--- config.mk ---
export PLATFORM = asap7
export DESIGN_NAME = jtag_tunnel_bridge
export DESIGN_NICKNAME = d
export VERILOG_FILES = /design/src/rtl/jtag_tunnel_bridge.sv
export SDC_FILE = /design/constraint.sdc
export NUM_CORES = 1
export LEC_CHECK = 0
export BUFFER_PORTS_ARGS = -buffer_cell BUFx2_ASAP7_75t_R
export CAP_MARGIN = 20
export CORE_MARGIN = 1.2
export CORE_UTILIZATION = 50
export CORNER = WC
export DETAILED_ROUTE_END_ITERATION = 10
export GPL_ROUTABILITY_DRIVEN = 0
export PLACE_DENSITY_LB_ADDON = 0.25
export SKIP_LAST_GASP = 1
export SLEW_MARGIN = 10
export SYNTH_ARGS = -nofsm -noshare
export SYNTH_HDL_FRONTEND = slang
export SYNTH_SLANG_ARGS = --single-unit
--- constraint.sdc ---
# times in ps, capacitances in fF
create_clock -name TCK -period 420 [get_ports TCK]
set_clock_uncertainty 10 [all_clocks]
set_input_delay 21 -clock TCK [delete_from_list [all_inputs] [get_ports TCK]]
set_output_delay 21 -clock TCK [all_outputs]
set_load 2 [all_outputs]
--- src/rtl/jtag_tunnel_bridge.sv ---
// jtag_tunnel_bridge: decodes UJTAG user-DR frames into per-target JTAG shifts.
// Define JTAG_TUNNEL_RST_CTRL_EN to add the per-target TRST control register.
module jtag_tunnel_bridge #(
    parameter int         NUM_TGT          = 2,
    parameter logic [7:0] IR_CODE_BASE     = 8'h55,
    parameter int         LEN_W            = 6,
    parameter bit         TRST_ACTIVE_HIGH = 1'b1
) (
    input  logic               TCK,
    input  logic               TRSTB,
    input  logic [7:0]         UIREG,
    input  logic               UDRCAP,
    input  logic               UDRSH,
    input  logic               UDRUPD,
    input  logic               UTDI,
    output logic               UTDO,
    input  logic [NUM_TGT-1:0] TGT_TDO,
    output logic [NUM_TGT-1:0] TGT_TCK_EN,
    output logic [NUM_TGT-1:0] TGT_TMS,
    output logic [NUM_TGT-1:0] TGT_TDI,
    output logic [NUM_TGT-1:0] TGT_TRST,
    output logic               BUSY
);
    localparam int SW = (NUM_TGT > 1) ? $clog2(NUM_TGT) : 1;
    localparam logic [LEN_W-1:0] ONE = LEN_W'(1);
    localparam logic [LEN_W-1:0] HDR_LAST = LEN_W'(LEN_W);
    localparam logic [NUM_TGT-1:0] TRST_OFF = TRST_ACTIVE_HIGH ? '0 : '1;

    typedef enum logic [1:0] {IDLE, HDR, PAYLOAD, TRAIL} state_t;

    state_t             state_q;
    logic [SW-1:0]      sel_q;
    logic [LEN_W-1:0]   cnt_q;
    logic [LEN_W-1:0]   len_q;
    logic [LEN_W-1:0]   len_nxt;
    logic               tms_last_q;
    logic [NUM_TGT-1:0] en_q;
    logic [NUM_TGT-1:0] tms_q;
    logic [NUM_TGT-1:0] tdi_q;
    logic [NUM_TGT-1:0] trst_q;
    logic               utdo_q;
    logic               busy_q;

    logic [7:0]         sel_off;
    logic               tgt_ok;
    logic [NUM_TGT-1:0] sel_oh;
    logic               tdo_sel;
    logic               last_bit;

    assign sel_off  = UIREG - IR_CODE_BASE;
    assign tgt_ok   = sel_off < 8'(NUM_TGT);
    assign sel_oh   = NUM_TGT'(1) << sel_q;
    assign tdo_sel  = |(TGT_TDO & sel_oh);
    assign last_bit = cnt_q == (len_q - ONE);

    // Length arrives LSB first, so shift in from the top.
    always_comb begin
        len_nxt = len_q >> 1;
        len_nxt[LEN_W-1] = UTDI;
    end

`ifdef JTAG_TUNNEL_RST_CTRL_EN
    localparam logic [7:0] CTRL_IR = 8'(IR_CODE_BASE + NUM_TGT);

    logic               ctrl_q;
    logic [NUM_TGT-1:0] shreg_q;
    logic [NUM_TGT-1:0] shreg_nxt;

    always_comb begin
        shreg_nxt = shreg_q >> 1;
        shreg_nxt[NUM_TGT-1] = UTDI;
    end
`else
    always_ff @(posedge TCK) begin
        trst_q <= TRSTB ? TRST_OFF : ~TRST_OFF;
    end
`endif

    always_ff @(posedge TCK) begin
        if (!TRSTB) begin
            state_q    <= IDLE;
            sel_q      <= '0;
            cnt_q      <= '0;
            len_q      <= '0;
            tms_last_q <= 1'b0;
            en_q       <= '0;
            tms_q      <= '0;
            tdi_q      <= '0;
            utdo_q     <= 1'b0;
            busy_q     <= 1'b0;
`ifdef JTAG_TUNNEL_RST_CTRL_EN
            ctrl_q     <= 1'b0;
            shreg_q    <= '0;
            trst_q     <= TRST_OFF;
`endif
        end else begin
            en_q   <= '0;
            tms_q  <= '0;
            busy_q <= 1'b0;
            utdo_q <= 1'b0;
            if (UDRUPD) begin
                state_q <= IDLE;
`ifdef JTAG_TUNNEL_RST_CTRL_EN
                if (ctrl_q)
                    trst_q <= shreg_q ^ TRST_OFF;
                ctrl_q <= 1'b0;
`endif
            end else if (UDRCAP) begin
                state_q <= tgt_ok ? HDR : IDLE;
                if (tgt_ok)
                    sel_q <= sel_off[SW-1:0];
                cnt_q <= '0;
                len_q <= '0;
`ifdef JTAG_TUNNEL_RST_CTRL_EN
                ctrl_q  <= UIREG == CTRL_IR;
                shreg_q <= trst_q ^ TRST_OFF;
`endif
            end else if (UDRSH) begin
                unique case (state_q)
                    HDR: begin
                        cnt_q <= cnt_q + ONE;
                        if (cnt_q == '0)
                            tms_last_q <= UTDI;
                        else
                            len_q <= len_nxt;
                        if (cnt_q == HDR_LAST) begin
                            cnt_q   <= '0;
                            state_q <= (len_nxt != '0) ? PAYLOAD : TRAIL;
                        end
                    end
                    PAYLOAD: begin
                        en_q   <= sel_oh;
                        busy_q <= 1'b1;
                        utdo_q <= tdo_sel;
                        tdi_q  <= UTDI ? (tdi_q | sel_oh) : (tdi_q & ~sel_oh);
                        cnt_q  <= cnt_q + ONE;
                        if (last_bit) begin
                            tms_q   <= tms_last_q ? sel_oh : '0;
                            state_q <= TRAIL;
                        end
                    end
                    IDLE: ;
                    TRAIL: ;
                endcase
`ifdef JTAG_TUNNEL_RST_CTRL_EN
                if (ctrl_q) begin
                    shreg_q <= shreg_nxt;
                    utdo_q  <= shreg_q[0];
                end
`endif
            end else if (state_q == PAYLOAD) begin
                // Pause-DR: keep the frame alive without clocking the target.
                busy_q <= cnt_q != '0;
                utdo_q <= utdo_q;
            end
        end
    end

    assign UTDO       = utdo_q;
    assign TGT_TCK_EN = en_q;
    assign TGT_TMS    = tms_q;
    assign TGT_TDI    = tdi_q;
    assign TGT_TRST   = trst_q;
    assign BUSY       = busy_q;

endmodule

== After elaboration in Yosys (flattened, before gate mapping) ==
Cells that the tools add are included.

* Add/sub/neg operators: 3
* $lt $le $gt $ge: 1
* Equal/unequal tests: 8
* Shift operators: 1
* Muxes and demuxes: 23
* Bitwise operators: 11
* Reduce and logical (&&, ||, !) cells: 17

{| class="wikitable"
|+ Operators by type and width
! kind !! number
|-
| $mux W6 || 7
|-
| $mux W2 || 6
|-
| $pmux W6 S2 || 1
|-
| $reduce_and A4 Y1 || 3
|-
| $reduce_bool A6 Y1 || 2
|-
| $lt A8 B2 Y1 const B || 1
|-
| $mux W1 || 8
|-
| $sub A8 B7 Y8 const B || 1
|-
| $not A1 Y1 || 7
|-
| $reduce_or A7 Y1 || 1
|-
| $add A6 B1 Y6 const B || 1
|-
| $eq A6 B3 Y1 const B || 1
|-
| $eq A6 B6 Y1 || 1
|-
| $logic_not A6 Y1 || 1
|-
| $ne A3 B3 Y1 const B || 2
|-
| $reduce_and A3 Y1 || 2
|-
| $sub A6 B1 Y6 const B || 1
|-
| $reduce_and A5 Y1 || 1
|-
| $reduce_or A5 Y1 || 1
|-
| $and A2 B2 Y2 || 2
|-
| $ne A2 B2 Y1 const B || 2
|-
| $pmux W2 S2 || 1
|-
| $reduce_bool A2 Y1 || 2
|-
| $reduce_or A2 Y1 || 2
|-
| 7 further kinds || 7
|}

* Register bits after elaboration: 26
* Output and inout port bits: 10
* Word-level logic and storage cells: 75

== Longest topological paths before layout ==
Gate-level depths: netlist (run 1).

* Depth after elaboration: 6
* Gate-level depth with buffers: 8
* Mapped depth without buffers: 6

== Least setup slack after synthesis (run 1) ==
OpenSTA, ideal clock, no wires.

* Path kind: register to register
* From: register len_q[1]
* To: register tms_q[1], in the netlist TGT_TMS[1]
* Setup time: 30.0 ps
* Arrival time: 375.5 ps
* Required time: 380.0 ps
* Path slack: 4.6 ps
* Cell stages (with the launch flop): 7
* Period minus slack after synthesis: 415.4 ps
* Path through: DFFHQNx1 AND2x4 AND3x4 XNOR2x1 AND4x1 AND3x1 AND5x1

* Word-level cells in the longest chain between the ends: 4

{| class="wikitable"
|+ Ends and longest elaborated chain
! what !! line !! RTL
|-
| from (decl) || 34 || <nowiki>logic [LEN_W-1:0] len_q;</nowiki>
|-
| from (signal assigned) || 125 || <nowiki>len_q <= len_nxt;</nowiki>
|-
| $sub A6 B1 Y6 || 54 || <nowiki>assign last_bit = cnt_q == (len_q - ONE);</nowiki>
|-
| $eq A6 B6 Y1 || 54 ||
|-
| $not A1 Y1 (no source line) || n/a ||
|-
| $reduce_or A7 Y1 (no source line) || n/a ||
|-
| to (signal assigned) || 138 || <nowiki>tms_q <= tms_last_q ? sel_oh : '0;</nowiki>
|-
| to (decl) || 38 || <nowiki>logic [NUM_TGT-1:0] tms_q;</nowiki>
|}

Every way passes these cells.
A chain may end at the register's enable or synchronous reset.

== Worst setup path in the final report (run 1) ==
* From: register len_q[2]
* To: register tms_q[0], in the netlist TGT_TMS[0]

The elaborated chain is that of the path after synthesis.

==> qor.csv, run 1 <==
stage,metric,value,unit
outcome,outcome,"complete, no violations",
min_path,worstHoldStart,UTDI,
placement,dp_cells,245,
clock_network,root_buffer,BUFx2,
yosys,yosys.cell_count.top_type,DFFHQNx1,
yosys,synth_fa_ha_area_share,0,%
pwr,switching_power,23.57,uW
global_routing,grt_pass1_wl,625,um
sta,timing.slew.headroom,61.55,%
clock_network,htreeDepth,1,
sta,rsz0062_at_grt,true,
sta,setup_viol,0,
detailed_routing,ant_nets,0,
critical_path,worstPathRequired,464,ps
yosys,synth.avg_cell_area,0.1221,um^2
detailed_routing,wl_per_cell,1.431,um
yosys,syn_area,21.36,um^2
floorplan,pin_count,26,
yosys,synthXorXnorAreaFrac,9.488,%
layout,drive_gt1_share,43.93,%
detailed_routing,routed_via_density,5.969,
yosys,synth_comb_area_leader,simple AND/OR/NAND/NOR gates,
detailed_routing,via_count,1552,
global_routing,gr-total-overflow,0,
clock_network,cts_buffers,3,
critical_path,timing.rr.start,len_q[2]$_SDFFE_PN0P_,
detailed_routing,remaining_drc_errors,0,
yosys,synth_top_area_share,34.13,%
global_routing,grt_max_degree,22,
critical_path,cp_max_fo,5,
critical_path,cp-start-kind,flop,
clock_network,clkTransAtPathRegs,68,ps
detailed_routing,first_iter_violations,29,
critical_path,worstPathArrival,461,ps
critical_path,worstSetupPathType,flop to flop,
layout,fin_cells,260,
critical_path,slowest_delay,117,ps
floorplan,initial_utilization,53.08,%
critical_path,startpoint,len_q[2]$_SDFFE_PN0P_,
yosys,netlist_instances,175,
critical_path,path_cells,XOR2x1 > XNOR2x1 > OA21x2 > AND4x1 > AND3x1 > AND5x1,
placement,hpwl,296.5,um
placement,portBuffers,25,
pwr,p_int,74.90,uW
pwr,p_sw_share,23.84,%
pwr,clkPwrFrac,31.0,%
global_routing,grt_pass1_vias,1553,
yosys,synthTopCellsByArea,"DFFHQNx1, NAND2x1, AND2x2",
critical_path,path_buf_inv,0,
yosys,yosysTopAreaCell,DFFHQNx1,
clock_network,clock_sinks,25,
sta,post-route-period-util,99.23,%
floorplan,die_w,8.936,um
sta,fmax,2.399,GHz
sta,holdWs,6.660,ps
clock_network,cts_tree,done,
run,maxCapViolations,0,
global_routing,gr-usage-all-layers,5.978,%
detailed_routing,wl,372,um
sta,drv_slew,0,
layout,final_nets,231,
min_path,hp-class,primary input to flop,
critical_path,critPathTopFamily,simple AND/OR/NAND/NOR gates,
floorplan,die_area,79.85,um^2
sta,tightestPinTransition,123.0,ps
pwr,p_per_area,3852,nW/um^2
yosys,synth-seq-cells,25,
placement,place_ws,5.771,ps
yosys,synth_compound_area_share,17.27,%
critical_path,slowest_stage,DFFHQNx1,
layout,area_growth,20.13,%
yosys,synth.net_count,191,
sta,worst_slack,3.230,ps
yosys,synthTopCellsByCount,"DFFHQNx1, INVx1, NAND2x1",
yosys,synthSimpleGateAreaFrac,29.35,%
pwr,power.total,98.84,uW
clock_network,clk_latency,74,ps
yosys,synthArstFlopShare,0,%
floorplan,dieHeight,8.936,um
pwr,p_leak,0.3650,uW
detailed_routing,drt_first_pass_iters,2,
floorplan,rows,23,
critical_path,end_kind,flop,
layout,nFillCells,229,
yosys,ys_types,29,
yosys,synth_ff_type,DFFHQNx1,
yosys,ys_warn_count,1,
sta,hold_viol_final,0,
sta,post-route-min-period,416.8,ps
pwr,peakVddDrop,1.958,mV
clock_network,ctsLongestPathBuffers,2,
layout,antenna_cells,0,
pwr,seq_power_share,56.6,%
pwr,combPwrFrac,12.5,%
floorplan,core,40.24,um^2
yosys,yosysSeqAreaShare,34.13,%
power groups by stage:
stage	logic, uW	registers (uW)	clock network [uW]
floorplan	8.27	58.3	0
global placement	11.4	58.2	0
detailed placement	11.5	58.3	0
CTS	12.3	55.9	31.3
global route	13.0	56.0	32.8
finish	12.3	55.9	30.6
worst paths after layout:
kind,to,slack [ps],cells after the start
worst max-delay path,TGT_TMS[0]$_SDFF_PP0_,3,6
worst min-delay path,TGT_TDI[0]$_SDFFE_PN0P_,7,3
worst max register to register,TGT_TMS[0]$_SDFF_PP0_,3,6
worst min register to register,UTDO$_SDFFE_PP0P_,103,2
state kept, by name, indices dropped and copies added, names as in the netlist:
signal / cells
cnt_q: 6
len_q: 6
TGT_TCK_EN: 2
TGT_TDI: 2
TGT_TMS: 2
state_q: 2
BUSY: 1
TGT_TRST: 1
UTDO: 1
sel_q: 1
tms_last_q: 1
final cells by class:
| cell class | count | area [um^2] | area share (%) |
|---|---|---|---|
| multi-input cells | 112 | 11.98 | 46.70 |
| flip-flops and latches | 25 | 7.290 | 28.41 |
| repair buffers | 48 | 3.514 | 13.69 |
| well taps | 46 | 1.341 | 5.227 |
| inverters | 25 | 1.108 | 4.318 |
| clock buffers | 4 | 0.4228 | 1.648 |
cells in the final DEF (no fill, tap or decap), types with 2 or more instances in the layout:
master and instances:
AO21x1 7, AND2x2 12, INVx1 24, OA211x2 8
DFFHQNx1 25, XNOR2x1 5, OR3x1 4, XOR2x2 4
BUFx2 50, OAI22x1 6, AND3x1 12, NOR2x1 9
OA21x2 9, AND5x1 2, OR2x2 5, NAND2x1 14
XOR2x1 2, AND4x1 4
tightest hold or removal path, cell delays in order:
cell     delay, ps
BUFx2           23
BUFx2           31
OA211x2         48
logic make-up after synthesis:
logic type,after synthesis
compound gates,33
flops,25
simple gates,67
xor+xnor,12
buf+inv,38
layer usage:
metal | wire length (um) | track usage [%] | share of wire, % | up-vias
M1 | - | - | - | 642
M7 | 0 | 0 | 0 | -
M2 | 141 | 12.41 | 38 | 812
M3 | 181 | 12.56 | 49 | 77
M4 | 27 | 1.460 | 7.3 | 21
M5 | 22 | 2.607 | 5.9 | 0
M6 | 0 | 0 | 0 | 0
through the flow:
stage                     setup TNS [ps]  util, %  cell area, um^2
after floorplan                        0        -            21.36
after global placement                 0    60.69            24.42
after detailed placement               0    60.69            24.42
after CTS                        -0.2872    63.55            25.57
after global routing              -11.16    63.77            25.66
final                                  0    63.77            25.66
repair_timing:
item                       CTS  global route
setup buffers                2             1
hold buffers                 8             0
setup endpoints to repair    2             2
pin swaps                    1             5
gates cloned                 0             0
hold endpoints to repair    19             0
resized for setup            0             0
(Power assumes the default switching activity.)
==> run 2: changes to the inputs <==
--- a/config.mk
+++ b/config.mk
@@ -5,14 +5,16 @@
 export SDC_FILE = /design/constraint.sdc
 export NUM_CORES = 1
 export LEC_CHECK = 0
-export BUFFER_PORTS_ARGS = -buffer_cell BUFx2_ASAP7_75t_R
 export CAP_MARGIN = 20
+export CELL_PAD_IN_SITES_DETAIL_PLACEMENT = 1
+export CELL_PAD_IN_SITES_GLOBAL_PLACEMENT = 1
 export CORE_MARGIN = 1.2
-export CORE_UTILIZATION = 50
+export CORE_UTILIZATION = 44
 export CORNER = WC
 export DETAILED_ROUTE_END_ITERATION = 10
+export DONT_BUFFER_PORTS = 1
 export GPL_ROUTABILITY_DRIVEN = 0
-export PLACE_DENSITY_LB_ADDON = 0.25
+export PLACE_DENSITY_LB_ADDON = 0.1
 export SKIP_LAST_GASP = 1
 export SLEW_MARGIN = 10
 export SYNTH_ARGS = -nofsm -noshare
==> run 2 against run 1 <==
  * The run now ends with hold timing unresolved
  * Largest cell class unchanged
  * Hold slack got worse by 84 ps
  * Flip-flop and latch count is the same
  * Largest power group unchanged
  * Global-route usage about the same
  * Critical path type unchanged
  * Critical endpoint is now TGT_TMS[1]$_SDFF_PP0_
==> qor.csv, run 2 (synthesis gave the netlist of run 1 again) <==
stage,metric,value,unit
critical_path,worstSetupPathType,flop to flop,
critical_path,cp-start-kind,flop,
layout,layout_common_cells,"BUFx2, DFFHQNx1, INVx1",
critical_path,end_kind,flop,
global_routing,grt_use_m2,12.91,%
min_path,hp-class,primary input to flop,
detailed_routing,remaining_drc_errors,0,
clock_network,clock_sinks,25,
clock_network,clkTransAtPathRegs,71,ps
floorplan,dieHeight,9.367,um
global_routing,grt_pass1_vias,1572,
clock_network,root_buffer,BUFx2,
placement,dp_cells,224,
critical_path,cp_max_fo,4,
sta,drv_slew,0,
clock_network,ctsLongestPathBuffers,2,
placement,place_ws,3.507,ps
detailed_routing,wl_per_cell,1.584,um
placement,portBuffers,0,
global_routing,grtUsagem4,2.238,%
clock_network,htreeDepth,1,
sta,timing.slew.headroom,59.86,%
pwr,peakVddDrop,1.438,mV
floorplan,initial_utilization,45.78,%
global_routing,gr-usage-all-layers,6.023,%
global_routing,grt_max_degree,22,
critical_path,worstPathRequired,467,ps
pwr,p_leak,0.3834,uW
layout,mostFrequentLayoutCell,BUFx2,
detailed_routing,ant_nets,0,
run,maxCapViolations,0,
clock_network,postCtsHoldBufs,28,
floorplan,rows,25,
sta,post-route-min-period,416.9,ps
sta,setup_viol,0,
detailed_routing,via_count,1556,
sta,tightestPinTransition,128.4,ps
global_routing,gr-usage-m3,12.37,%
floorplan,pin_count,26,
global_routing,top_usage_layer,M2,
sta,holdWs,-77.69,ps
detailed_routing,first_iter_violations,20,
sta,post-route-period-util,99.26,%
detailed_routing,wl,415,um
clock_network,cts_buffers,3,
sta,hold_viol_final,17,
detailed_routing,drt_first_pass_iters,3,
sta,fmax,2.399,GHz
outcome,outcome,"finished, violations left",
layout,final_nets,229,
floorplan,die_w,9.367,um
floorplan,die_area,87.74,um^2
outcome,violations,hold timing,
sta,rsz0062_at_grt,true,
layout,antenna_cells,0,
layout,drive_gt1_share,43.87,%
sta,worst_slack,3.127,ps
layout,reg_top3,"cnt_q (6), len_q (6)",
layout,fin_util,55.75,%
critical_path,worstPathArrival,464,ps
layout,area_growth,21.77,%
floorplan,core,46.66,um^2
placement,hpwl,307.3,um
pwr,p_per_area,4170,nW/um^2
clock_network,cts_tree,done,
global_routing,gr-total-overflow,0,
layout,fin_cells,262,
clock_network,clk_latency,78,ps
pwr,power.total,108.5,uW
detailed_routing,routed_via_density,5.939,
global_routing,grt_pass1_wl,689,um
[run 2: cell types whose count changed in the layout (fill, tap and decap cells not counted)]
cell	delta
BUFx2	-4
BUFx10	-1
BUFx3	+2
AND3x4	+1
BUFx24	+1
AND3x1	-1
[run 2: worst paths after layout]
path | from | to | cells after the start | slack (ps)
min reg2reg | len_q[0]$_SDFFE_PN0P_ | len_q[0]$_SDFFE_PN0P_ | 2 | 109
max reg2reg | len_q[0]$_SDFFE_PN0P_ | TGT_TMS[1]$_SDFF_PP0_ | 6 | 3
max | len_q[0]$_SDFFE_PN0P_ | TGT_TMS[1]$_SDFF_PP0_ | 6 | 3
min | TRSTB | cnt_q[4]$_SDFFE_PN0P_ | 1 | -78
[run 2: power breakdown]
group,total [uW],internal (uW),switching [uW]
clock,42.7,24.5,18.2
sequential,55.9,55.6,0.237
combinational,9.81,4.55,4.96
[run 2: metal layers]
metal / routed length (um) / part of all wire (%)
M2: 174 / 42
M3: 200 / 48
M4: 26 / 6.3
M5: 13 / 3.1
M6: 0 / 0
M7: 0 / 0
[run 2: worst max-delay path, stage by stage (launching register included)]
cell and delay [ps]:
DFFHQNx1 117, AND2x4 46, AND3x4 41, XNOR2x1 31, AND4x1 50, AND3x1 43
AND5x1 59
[run 2: what timing repair did]
action                                  4_1_cts  5_1_grt
setup buffers                                 3        3
pin swaps                                     6        6
endpoints found under the setup margin        2        4
endpoints found under the hold margin        25       17
gates resized for setup                       0        3
[run 2: layout make-up]
class,count,area [um^2]
fillers,367,20.65
multi-input cells,112,12.10
flip-flops and latches,25,7.290
repair buffers,46,3.397
well taps,50,1.458
inverters,25,1.108
clock buffers,4,0.6561
[run 2: metrics by stage]
stage               setup TNS [ps]  instance area, um^2
global route                -26.09                26.01
floorplan                        0                21.36
CTS                         -1.855                25.65
detailed placement               0                22.72
finish                           0                26.01
global placement                 0                22.72
